--- src/rtl/rng_share_ctrl_pkg.sv ---
// Shared types and constants for the shared 4-bit random source controller.
// The LFSR step function lives here so the generator and any model share one definition.
package rng_pkg;

    typedef enum logic {
        FILL = 1'b0,
        IDLE = 1'b1
    } rng_state_e;

    localparam int             RNG_W        = 4;
    localparam logic [RNG_W-1:0] LFSR_TAPS  = 4'b1100;
    localparam logic [RNG_W-1:0] DEFAULT_SEED = 4'b0001;
    localparam int             FILL_LEN     = 4;

    // Polynomial x^4+x^3+1: shift left, feed back the XOR of the tapped bits.
    function automatic logic [RNG_W-1:0] lfsr_step(input logic [RNG_W-1:0] s);
        return {s[RNG_W-2:0], ^(s & LFSR_TAPS)};
    endfunction

endpackage

--- src/rtl/rng_share_ctrl_lfsr4.sv ---
// Free-running 4-bit maximal-length LFSR with a synchronous parallel load.
// Zero-seed protection is the caller's job; this block loads whatever it is given.
module lfsr4
    import rng_pkg::*;
#(
    parameter logic [RNG_W-1:0] SEED = DEFAULT_SEED
) (
    input  logic             clk,
    input  logic             rst_n,
    input  logic             load,
    input  logic [RNG_W-1:0] load_val,
    output logic [RNG_W-1:0] state
);

    logic [RNG_W-1:0] state_d;
    logic [RNG_W-1:0] state_q;

    always_comb begin
        state_d = lfsr_step(state_q);
        if (load) begin
            state_d = load_val;
        end
    end

    always_ff @(posedge clk) begin
        if (!rst_n) begin
            state_q <= SEED;
        end else begin
            state_q <= state_d;
        end
    end

    assign state = state_q;

endmodule

--- src/rtl/rng_share_ctrl.sv ---
// Round-robin distributor of fresh LFSR values; after each delivery a refill
// window lets every bit of the LFSR shift out before the next value is handed out.
module rng_share_ctrl
    import rng_pkg::*;
#(
    parameter int               N_REQ = 4,
    parameter logic [RNG_W-1:0] SEED  = DEFAULT_SEED
) (
    input  logic             clk,
    input  logic             rst_n,
    input  logic             seed_load,
    input  logic [RNG_W-1:0] seed_value,
    input  logic [N_REQ-1:0] req,
    output logic [N_REQ-1:0] grant,
    output logic             rand_valid,
    output logic [RNG_W-1:0] rand_out,
    output logic             busy
);

    localparam int IDX_W = (N_REQ > 1) ? $clog2(N_REQ) : 1;
    localparam int CNT_W = $clog2(FILL_LEN);

    rng_state_e       state_d, state_q;
    logic [CNT_W-1:0] fill_cnt_d, fill_cnt_q;
    logic [IDX_W-1:0] last_d, last_q;
    logic [N_REQ-1:0] grant_d, grant_q;
    logic [RNG_W-1:0] rand_out_d, rand_out_q;
    logic [RNG_W-1:0] lfsr_val;
    logic [RNG_W-1:0] lfsr_load_val;
    logic [IDX_W-1:0] winner;

    // Search begins one past the last winner so every requester gets a turn.
    function automatic logic [IDX_W-1:0] rr_pick(input logic [N_REQ-1:0] r,
                                                 input logic [IDX_W-1:0] last);
        logic [IDX_W-1:0] win;
        logic             found;
        int               idx;
        win   = last;
        found = 1'b0;
        for (int i = 1; i <= N_REQ; i++) begin
            idx = (int'(last) + i) % N_REQ;
            if (!found && r[idx]) begin
                win   = IDX_W'(idx);
                found = 1'b1;
            end
        end
        return win;
    endfunction

    assign lfsr_load_val = (seed_value == '0) ? SEED : seed_value;

    lfsr4 #(
        .SEED (SEED)
    ) u_lfsr (
        .clk      (clk),
        .rst_n    (rst_n),
        .load     (seed_load),
        .load_val (lfsr_load_val),
        .state    (lfsr_val)
    );

    assign winner = rr_pick(req, last_q);

    always_comb begin
        state_d    = state_q;
        fill_cnt_d = fill_cnt_q;
        last_d     = last_q;
        grant_d    = '0;
        rand_out_d = rand_out_q;

        if (seed_load) begin
            state_d    = FILL;
            fill_cnt_d = '0;
        end else begin
            case (state_q)
                FILL: begin
                    if (fill_cnt_q == CNT_W'(FILL_LEN - 1)) begin
                        state_d    = IDLE;
                        fill_cnt_d = '0;
                    end else begin
                        fill_cnt_d = fill_cnt_q + 1'b1;
                    end
                end
                IDLE: begin
                    if (|req) begin
                        grant_d    = N_REQ'(1) << winner;
                        rand_out_d = lfsr_val;
                        last_d     = winner;
                        state_d    = FILL;
                        fill_cnt_d = '0;
                    end
                end
                default: begin
                    state_d    = FILL;
                    fill_cnt_d = '0;
                end
            endcase
        end
    end

    always_ff @(posedge clk) begin
        if (!rst_n) begin
            state_q    <= FILL;
            fill_cnt_q <= '0;
            last_q     <= IDX_W'(N_REQ - 1);
            grant_q    <= '0;
            rand_out_q <= '0;
        end else begin
            state_q    <= state_d;
            fill_cnt_q <= fill_cnt_d;
            last_q     <= last_d;
            grant_q    <= grant_d;
            rand_out_q <= rand_out_d;
        end
    end

    assign grant      = grant_q;
    assign rand_valid = |grant_q;
    assign rand_out   = rand_out_q;
    assign busy       = (state_q == FILL);

endmodule
--- config.mk ---
export PLATFORM = asap7
export DESIGN_NAME = rng_share_ctrl
export DESIGN_NICKNAME = d
export VERILOG_FILES = /design/src/rtl/rng_share_ctrl_pkg.sv /design/src/rtl/rng_share_ctrl_lfsr4.sv /design/src/rtl/rng_share_ctrl.sv
export SDC_FILE = /design/constraint.sdc
export NUM_CORES = 1
export LEC_CHECK = 0
export BUFFER_PORTS_ARGS = -buffer_cell BUFx2_ASAP7_75t_R
export CELL_PAD_IN_SITES_DETAIL_PLACEMENT = 2
export CELL_PAD_IN_SITES_GLOBAL_PLACEMENT = 2
export CORE_ASPECT_RATIO = 1.25
export CORE_MARGIN = 1
export CORE_UTILIZATION = 30
export CORNER = TC
export DETAILED_ROUTE_END_ITERATION = 12
export PLACE_DENSITY_LB_ADDON = 0.1
export SYNTH_ARGS = -nofsm -noshare
export SYNTH_HDL_FRONTEND = slang
export SYNTH_HIERARCHICAL = 1
export SYNTH_MINIMUM_KEEP_SIZE = 0
export SYNTH_SLANG_ARGS = --single-unit
--- constraint.sdc ---
# times in ps, capacitances in fF
create_clock -name clk -period 430 [get_ports clk]
set_clock_uncertainty 15 [all_clocks]
set_input_delay 64.5 -clock clk [delete_from_list [all_inputs] [get_ports clk]]
set_output_delay 64.5 -clock clk [all_outputs]
set_load 1 [all_outputs]
==> results of run 1 <==
[how the worst max path moves through the flow]
stage | startpoint | to | slack, ps
5_1_grt | grant[2] | rand_valid | 181
4_1_cts | grant[2] | rand_valid | 186
6_report | grant[2] | rand_valid | 188
2_1_floorplan | req[2] | last_q[1] | 203
3_3_place_gp | req[1] | last_q[1] | 157
3_5_place_dp | req[1] | last_q[1] | 153
[cells in the mapped netlist (all sizes together)]
library cell and instances:
XOR2 1, OA211 9, DFFHQN 17, OR4 1, AOI21 3, AOI211 1, AO22 1, BUF 2
INV 27, AND4 2, AO21 10, AND2 6, AO32 1, AND3 6, NOR2 2, OAI21 2
OA21 5, OR3 6, NAND2 7
[stage by stage]
step | instance area, µm² | total power, µW
after floorplan | 12.8 | 57.4
final | 15.9 | 91.3
after CTS | 15.9 | 92.1
after global placement | 15.5 | 60.8
after global routing | 15.9 | 93.9
after detailed placement | 15.5 | 61.0
[placed cells by master, fill, tap and decap left out]
cell type	count
INVx1	26
BUFx2	23
DFFHQNx1	17
AO21x1	9
OA211x2	9
NAND2x1	7
OR3x1	6
AND2x2	5
AND3x1	5
OA21x2	5
AOI21x1	3
OAI21x1	2
NOR2x1	2
AND4x1	1
OR4x1	1
AO32x1	1
AO21x2	1
AO22x1	1
AND4x2	1
AND3x2	1
AOI211x1	1
BUFx10	1
XOR2x1	1
INVx2	1
AND2x4	1
[sequential cells by signal, indices dropped and copies added (netlist names)]
signal	flops
grant	4
fill_cnt_q	2
u_lfsr/state	4
state_q	1
last_q	2
rand_out	4
[power groups by stage]
| stage | Sequential, µW | Clock, µW | Combinational [µW] |
|---|---|---|---|
| 2_1_floorplan | 50.6 | 0 | 6.85 |
| 3_3_place_gp | 50.7 | 0 | 10.1 |
| 3_5_place_dp | 50.7 | 0 | 10.2 |
| 4_1_cts | 48.7 | 33.2 | 10.3 |
| 5_1_grt | 48.7 | 34.4 | 10.8 |
| 6_report | 48.7 | 32.5 | 10.1 |
[metal layers]
metal / wire (µm) / share of wire, %
M5: 8 / 3.0
M7: 0 / 0
M3: 137 / 52
M2: 96 / 36
M6: 0 / 0
M4: 22 / 8.3
[layout make-up]
cell class              instances  area (µm²)
clock buffers                   4       0.423
fillers                       279        24.6
well taps                      52        1.52
repair buffers                 20        1.46
multi-input cells              63        6.39
flip-flops and latches         17        4.96
inverters                      27        1.20
[worst max-delay path, stage by stage (launching register included)]
cell and delay [ps]:
DFFHQNx1 59, AND4x1 32, INVx1 8, BUFx2 19
[cell families (layout without fill, tap and decap cells)]
group	after synthesis	after routing
AOI/OAI and AO/OA	32	32
and+or+nand+nor	30	30
buffers and inverters	29	51
xor gates and xnor gates	1	1
DFF	17	17
==> results.sh, run 1 <==
export IMPL_initial_core_util_pct=31.5
export IMPL_yosys_area_top_type="DFFHQNx1"
export IMPL_area_delta_synth_final_pct=24.9
export IMPL_portBuffers=20
export IMPL_ys_ff_latch=17
export IMPL_ioPinCount=21
export IMPL_hold_end="u_lfsr/state[1]"
export IMPL_synth_warnings=33
export IMPL_synthXorXnorAreaFrac_pct=1.37
export IMPL_combPwrFrac_pct=11.1
export IMPL_status="complete, no violations"
export IMPL_synth_nets=120
export IMPL_post_route_drc_count=0
export IMPL_cts_hold_buf=0
export IMPL_fin_setup_tns_ps=0
export IMPL_crit_fanout=2
export IMPL_finalHoldViolCount=0
export IMPL_worst_slew_pin_transition_ps=76.4
export IMPL_cts_max_level=1
export IMPL_layout_drive_gt1_share_pct=36.6
export IMPL_cts_tree="done"
export IMPL_place_gp_congestion=0.497
export IMPL_finalHoldWorstSlack_ps=32.0
export IMPL_dr_pass1_iters=2
export IMPL_syn_inst=109
export IMPL_busiest_layer="M3"
export IMPL_viasPerCell=5.12
export IMPL_synth_fa_ha_area_share_pct=0
export IMPL_synthTopCellsByArea="DFFHQNx1 (39%), INVx1 (8.9%), OA211x2 (8.2%)"
export IMPL_powerDensity_nw_per_um2=5730
export IMPL_p_sw_share_pct=23.8
export IMPL_rrSetupSlack_ps=203
export IMPL_coreArea_um2=40.6
export IMPL_finalNonFillerCells=183
export IMPL_end_kind="primary output"
export IMPL_grt_util_all_layers_pct=4.90
export IMPL_synthSimpleGateAreaFrac_pct=21.6
export IMPL_cp_data_arrival_time_ps=162
export IMPL_cts_clk_slew_worst_paths_ps=33
export IMPL_clk_latency_ps=46
export IMPL_leakagePower_uw=0.0144
export IMPL_reg2reg_from="last_q[0]"
export IMPL_clockPowerShare_pct=35.6
export IMPL_cts_root_buf="BUFx2"
export IMPL_die_y_um=9.29
export IMPL_clock_fmax_ghz=4.13
export IMPL_netlist_area_um2=12.8
export IMPL_num_antenna_cells=0
export IMPL_cts_sink_count=17
export IMPL_post_place_cells=179
export IMPL_period_needed_ps=242
export IMPL_row_count=26
export IMPL_dp_hpwl_um=220
export IMPL_max_cap_violations=0
export IMPL_worst_ep_required_time_ps=351
export IMPL_cts_made_buffers=3
export IMPL_finalMaxSlewViolations=0
export IMPL_cts_setup_buffers=0
export IMPL_final_core_util_pct=39.3
export IMPL_synthDistinctLibCells=25
export IMPL_via_count=937
export IMPL_grt_use_m4_pct=2.16
export IMPL_syn_avg_cell_area_um2=0.117
export IMPL_grt_pass1_vias=1049
export IMPL_r2r_cells=4
export IMPL_synth_compound_area_share_pct=27.1
export IMPL_path_class="reg2out"
export IMPL_drtIter0Drc=6
export IMPL_grt_pass1_wl_um=446
export IMPL_ant_nets=0
export IMPL_critPathLaunchType="flop"
export IMPL_power_switching_uw=21.7
export IMPL_grtUsagem2_pct=9.15
export IMPL_m3_usage_pct=10.6
export IMPL_seqPwrFrac_pct=53.3
export IMPL_fp_dieW_um=7.83
export IMPL_wl_per_cell_um=1.44
export IMPL_ir_drop_v=0.00161
export IMPL_clock_path_buffers=2
export IMPL_whs_path_depth=2
export IMPL_setup_violations=0
export IMPL_die_area_um2=72.8
export IMPL_grt_overflow_total=0
export IMPL_post_route_period_util_pct=56.3
export IMPL_pre_cts_ws_ps=153
export IMPL_synth_comb_area_leader="compound AO/OA/AOI/OAI gates"
export IMPL_synth_top_area_share_pct=38.9
export IMPL_layout_setup_ws_ps=188
export IMPL_maxSlewHeadroom_pct=76.1
export IMPL_post_cts_resize_count=0
export IMPL_power_internal_uw=69.5
export IMPL_min_delay_start="seed_value[1]"
export IMPL_ys_seq_area_share_pct=38.9
export IMPL_fin_nets=143
export IMPL_wl_um=264
export IMPL_r2r_end="grant[0]"
export IMPL_min_path_type="in2reg"
export IMPL_rsz0062_at_grt="no"
export IMPL_grt_max_degree=13
No activity file was read; power rests on OpenSTA's default activity.
==> run 2: changes to the inputs <==
==> constraint.sdc (replaced) <==
# times in ps, capacitances in fF
create_clock -name clk -period 243 [get_ports clk]
set_clock_uncertainty 15 [all_clocks]
set_input_delay 36.45 -clock clk [delete_from_list [all_inputs] [get_ports clk]]
set_output_delay 36.45 -clock clk [all_outputs]
set_load 1 [all_outputs]
==> results.sh, run 2 (synthesized netlist as in run 1, its figures left out) <==
export IMPL_mostFrequentLayoutCells="INVx1 (26), BUFx2 (24), DFFHQNx1 (17)"
export IMPL_dr_wl_m3_um=141
export IMPL_cts_setup_buffers=0
export IMPL_wl_m4_um=20
export IMPL_post_cts_resize_count=0
export IMPL_cts_sink_count=17
export IMPL_maxSlewHeadroom_pct=80.2
export IMPL_crit_family="simple AND/OR/NAND/NOR gates"
export IMPL_status="complete, no violations"
export IMPL_portBuffers=20
export IMPL_crit_fanout=7
export IMPL_drtIter0Drc=10
export IMPL_grt_pass1_vias=1052
export IMPL_cts_max_level=1
export IMPL_slowest_delay_ps=77
export IMPL_pre_cts_ws_ps=9.98
export IMPL_ant_nets=0
export IMPL_clock_fmax_ghz=4.59
export IMPL_fp_dieW_um=7.83
export IMPL_clock_path_buffers=2
export IMPL_post_place_cells=184
export IMPL_row_count=26
export IMPL_num_antenna_cells=0
export IMPL_finalHoldWorstSlack_ps=5.84
export IMPL_place_gp_congestion=0.492
export IMPL_post_route_period_util_pct=89.6
export IMPL_critPathSlowestCell="DFFHQNx1"
export IMPL_finalHoldViolCount=0
export IMPL_cp_num_buf_inv=0
export IMPL_multiInputGateArea_um2=6.39
export IMPL_layout_setup_ws_ps=25.2
export IMPL_grt_util_all_layers_pct=4.96
export IMPL_wl_per_cell_um=1.40
export IMPL_rsz0062_at_grt="no"
export IMPL_post_route_drc_count=0
export IMPL_end_kind="flop"
export IMPL_worst_ep_required_time_ps=262
export IMPL_crit_chain="AND2x2 > AO21x1 > NAND2x1 > AND3x2"
export IMPL_wl_um=264
export IMPL_die_y_um=9.29
export IMPL_powerDensity_nw_per_um2=9080
export IMPL_layout_drive_gt1_share_pct=39.0
export IMPL_cts_clk_slew_worst_paths_ps=30
export IMPL_initial_core_util_pct=31.5
export IMPL_cts_tree="done"
export IMPL_setup_violations=0
export IMPL_cts_root_buf="BUFx2"
export IMPL_ioPinCount=21
export IMPL_finalNonFillerCells=188
export IMPL_path_class="reg2reg"
export IMPL_leakagePower_uw=0.0150
export IMPL_clk_latency_ps=45
export IMPL_max_cap_violations=0
export IMPL_finalMaxSlewViolations=0
export IMPL_regArea_um2=4.96
export IMPL_cts_hold_buf=0
export IMPL_viasPerCell=5.05
export IMPL_fin_nets=148
export IMPL_grt_pass1_wl_um=461
export IMPL_ir_drop_v=0.00249
export IMPL_wl_m2_um=94
export IMPL_period_needed_ps=218
export IMPL_critPathLaunchType="flop"
export IMPL_dp_hpwl_um=223
export IMPL_coreArea_um2=40.6
export IMPL_cts_made_buffers=3
export IMPL_area_delta_synth_final_pct=27.3
export IMPL_grt_max_degree=13
export IMPL_cp_data_arrival_time_ps=236
export IMPL_die_area_um2=72.8
export IMPL_fill_cells=274
export IMPL_final_common_cell="INVx1"
export IMPL_fin_setup_tns_ps=0
export IMPL_dr_pass1_iters=2
export IMPL_via_count=949
export IMPL_worst_slew_pin_transition_ps=63.5
export IMPL_grt_overflow_total=0
export IMPL_min_path_type="in2reg"
-- run 2: final timing paths --
check	from	to	slack [ps]	cells after the start
hold / removal	seed_value[3]	u_lfsr/state[3]	6	2
hold reg to reg	fill_cnt_q[1]	fill_cnt_q[1]	58	2
setup / recovery	last_q[1]	grant[0]	25	4
setup reg to reg	last_q[1]	grant[0]	25	4
-- run 2: through the flow --
| stage | utilization [%] | area, µm² | total power (µW) |
|---|---|---|---|
| after floorplan | - | 12.8 | 102 |
| after global placement | 39.3 | 16.0 | 108 |
| after detailed placement | 39.3 | 16.0 | 108 |
| after CTS | 40.0 | 16.2 | 149 |
| after global routing | 40.0 | 16.2 | 152 |
| final | 40.0 | 16.2 | 147 |
-- run 2: cell type report --
class / count / area share (%)
clock buffer: 4 / 1.80
inverter: 27 / 7.36
sequential: 17 / 30.5
tap: 52 / 9.34
timing repair buffer: 25 / 11.7
multi-input combinational: 63 / 39.3
-- run 2: metal layers --
layer	global-route usage [%]	up-vias	part of all wire, %
M1	-	412	-
M2	9.01	496	36
M3	10.9	32	53
M4	2.16	9	7.6
M5	1.85	0	2.7
M6	0	0	0
M7	0	-	0
-- run 2: report_power, final --
part | internal [µW] | total [µW] | switching [µW] | leakage (µW)
Sequential | 84.4 | 86.2 | 1.79 | 0.00375
Combinational | 9.25 | 18.5 | 9.26 | 0.0110
Clock | 16.8 | 42.8 | 26.0 | 0.000273
Total | 110 | 147 | 37.0 | 0.0150
==> run 3: changes to the inputs <==
--- a/config.mk
+++ b/config.mk
@@ -10,7 +10,7 @@
 export CELL_PAD_IN_SITES_GLOBAL_PLACEMENT = 2
 export CORE_ASPECT_RATIO = 1.25
 export CORE_MARGIN = 1
-export CORE_UTILIZATION = 30
+export CORE_UTILIZATION = 32
 export CORNER = TC
 export DETAILED_ROUTE_END_ITERATION = 12
 export PLACE_DENSITY_LB_ADDON = 0.1
==> results.sh, run 3 (synthesized netlist as in run 1, its figures left out) <==
export IMPL_clockPowerShare_pct=28.9
export IMPL_row_count=25
export IMPL_cp_num_buf_inv=1
export IMPL_dp_hpwl_um=228
export IMPL_power_switching_uw=36.6
export IMPL_seqPwrFrac_pct=58.6
export IMPL_finalHoldViolCount=0
export IMPL_place_gp_congestion=0.491
export IMPL_rrSetupSlack_ps=28
export IMPL_combPwrFrac_pct=12.4
export IMPL_end_kind="flop"
export IMPL_drtIter0Drc=16
export IMPL_wl_m4_um=18
export IMPL_clk_latency_ps=44
export IMPL_grt_util_all_layers_pct=5.04
export IMPL_critPathSlowestCell="DFFHQNx1"
export IMPL_fp_dieW_um=7.65
export IMPL_path_class="reg2reg"
export IMPL_post_route_period_util_pct=88.5
export IMPL_min_path_type="in2reg"
export IMPL_cts_hold_buf=0
export IMPL_die_area_um2=69.3
export IMPL_fin_nets=148
export IMPL_post_route_drc_count=0
export IMPL_die_y_um=9.06
export IMPL_finalNonFillerCells=186
export IMPL_wl_m2_um=92
export IMPL_initial_core_util_pct=33.7
export IMPL_worst_ep_required_time_ps=264
export IMPL_layout_drive_gt1_share_pct=39.0
export IMPL_dr_wl_m3_um=136
export IMPL_portBuffers=20
export IMPL_crit_family="flip-flops"
export IMPL_cts_tree="done"
export IMPL_fin_setup_tns_ps=0
export IMPL_leakagePower_uw=0.0150
export IMPL_p_sw_share_pct=24.9
export IMPL_grt_pass1_vias=1062
export IMPL_powerDensity_nw_per_um2=9080
export IMPL_mostFrequentLayoutCells="INVx1 (26), BUFx2 (24), DFFHQNx1 (17)"
export IMPL_cts_max_level=1
export IMPL_critPathLaunchType="flop"
export IMPL_coreArea_um2=37.9
export IMPL_area_delta_synth_final_pct=26.9
export IMPL_crit_chain="INVx1 > AO22x1 > AOI21x1 > AND3x2"
export IMPL_wl_um=258
export IMPL_final_common_cell="INVx1"
export IMPL_grt_overflow_total=0
export IMPL_via_count=952
export IMPL_ioPinCount=21
export IMPL_cp_data_arrival_time_ps=236
export IMPL_post_cts_resize_count=0
export IMPL_max_cap_violations=0
export IMPL_fill_cells=273
export IMPL_status="complete, no violations"
export IMPL_crit_fanout=7
export IMPL_cts_setup_buffers=0
export IMPL_ant_nets=0
export IMPL_cts_clk_slew_worst_paths_ps=30
export IMPL_grt_pass1_wl_um=434
export IMPL_setup_violations=0
export IMPL_rsz0062_at_grt="no"
export IMPL_final_core_util_pct=42.7
export IMPL_period_needed_ps=215
export IMPL_power_internal_uw=110
export IMPL_cts_sink_count=17
export IMPL_clock_path_buffers=2
export IMPL_grt_max_degree=13
export IMPL_ir_drop_v=0.00321
export IMPL_multiInputGateArea_um2=6.39
export IMPL_num_antenna_cells=0
export IMPL_worst_slew_pin_transition_ps=63.5
export IMPL_finalMaxSlewViolations=0
export IMPL_cts_root_buf="BUFx2"
export IMPL_dr_pass1_iters=2
export IMPL_slowest_delay_ps=80
export IMPL_cts_made_buffers=3
export IMPL_viasPerCell=5.12
export IMPL_regArea_um2=4.96
export IMPL_post_place_cells=182
export IMPL_clock_fmax_ghz=4.65
export IMPL_wl_per_cell_um=1.39
export IMPL_maxSlewHeadroom_pct=80.1
-- run 3: power groups by stage --
stage	Sequential [µW]	Clock [µW]	Combinational (µW)
2_1_floorplan	89.5	0	12.1
3_3_place_gp	89.8	0	18.1
3_5_place_dp	89.8	0	18.4
4_1_cts	86.3	43.7	18.5
5_1_grt	86.4	46.3	19.4
6_report	86.2	42.5	18.3
-- run 3: per-stage QoR --
| stage | hold WS [ps] | worst slack (ps) | cell area (µm²) | power, µW |
|---|---|---|---|---|
| after floorplan | 36.9 | 26.5 | 12.8 | 102 |
| after global placement | 56.2 | 17.0 | 15.9 | 108 |
| after detailed placement | 58.0 | 15.8 | 15.9 | 108 |
| after CTS | 4.50 | 26.2 | 16.2 | 148 |
| after global routing | 2.21 | 20.0 | 16.2 | 152 |
| final | 5.28 | 27.9 | 16.2 | 147 |
-- run 3: area by class of cell --
| cell class | count | share of cell area (%) |
|---|---|---|
| clock buffers | 4 | 1.80 |
| inverters | 27 | 7.39 |
| multi-input cells | 63 | 39.5 |
| flip-flops and latches | 17 | 30.6 |
| well taps | 50 | 9.01 |
| repair buffers | 25 | 11.7 |
-- run 3: metal layers --
layer | vias up | track usage (%) | part of all wire (%)
M7 | - | 0 | 0
M6 | 0 | 0 | 0
M5 | 0 | 2.48 | 3.9
M4 | 16 | 2.33 | 7.0
M3 | 28 | 11.2 | 53
M2 | 496 | 8.42 | 36
M1 | 412 | - | -
-- run 3: worst reg2reg max path: cells and delay by family (launching register included) --
family,cells,stage delay (ps)
flops,1,80
compound gates,2,57
simple gates,1,30
buf+inv,1,24
-- run 3: path summary, 6_finish.rpt --
kind                               startpoint              end  cells past startpoint
worst min-delay path            seed_value[1]  u_lfsr/state[1]                      2
worst max-delay path                last_q[1]         grant[0]                      4
worst min register to register  fill_cnt_q[1]    fill_cnt_q[1]                      2
worst max register to register      last_q[1]         grant[0]                      4
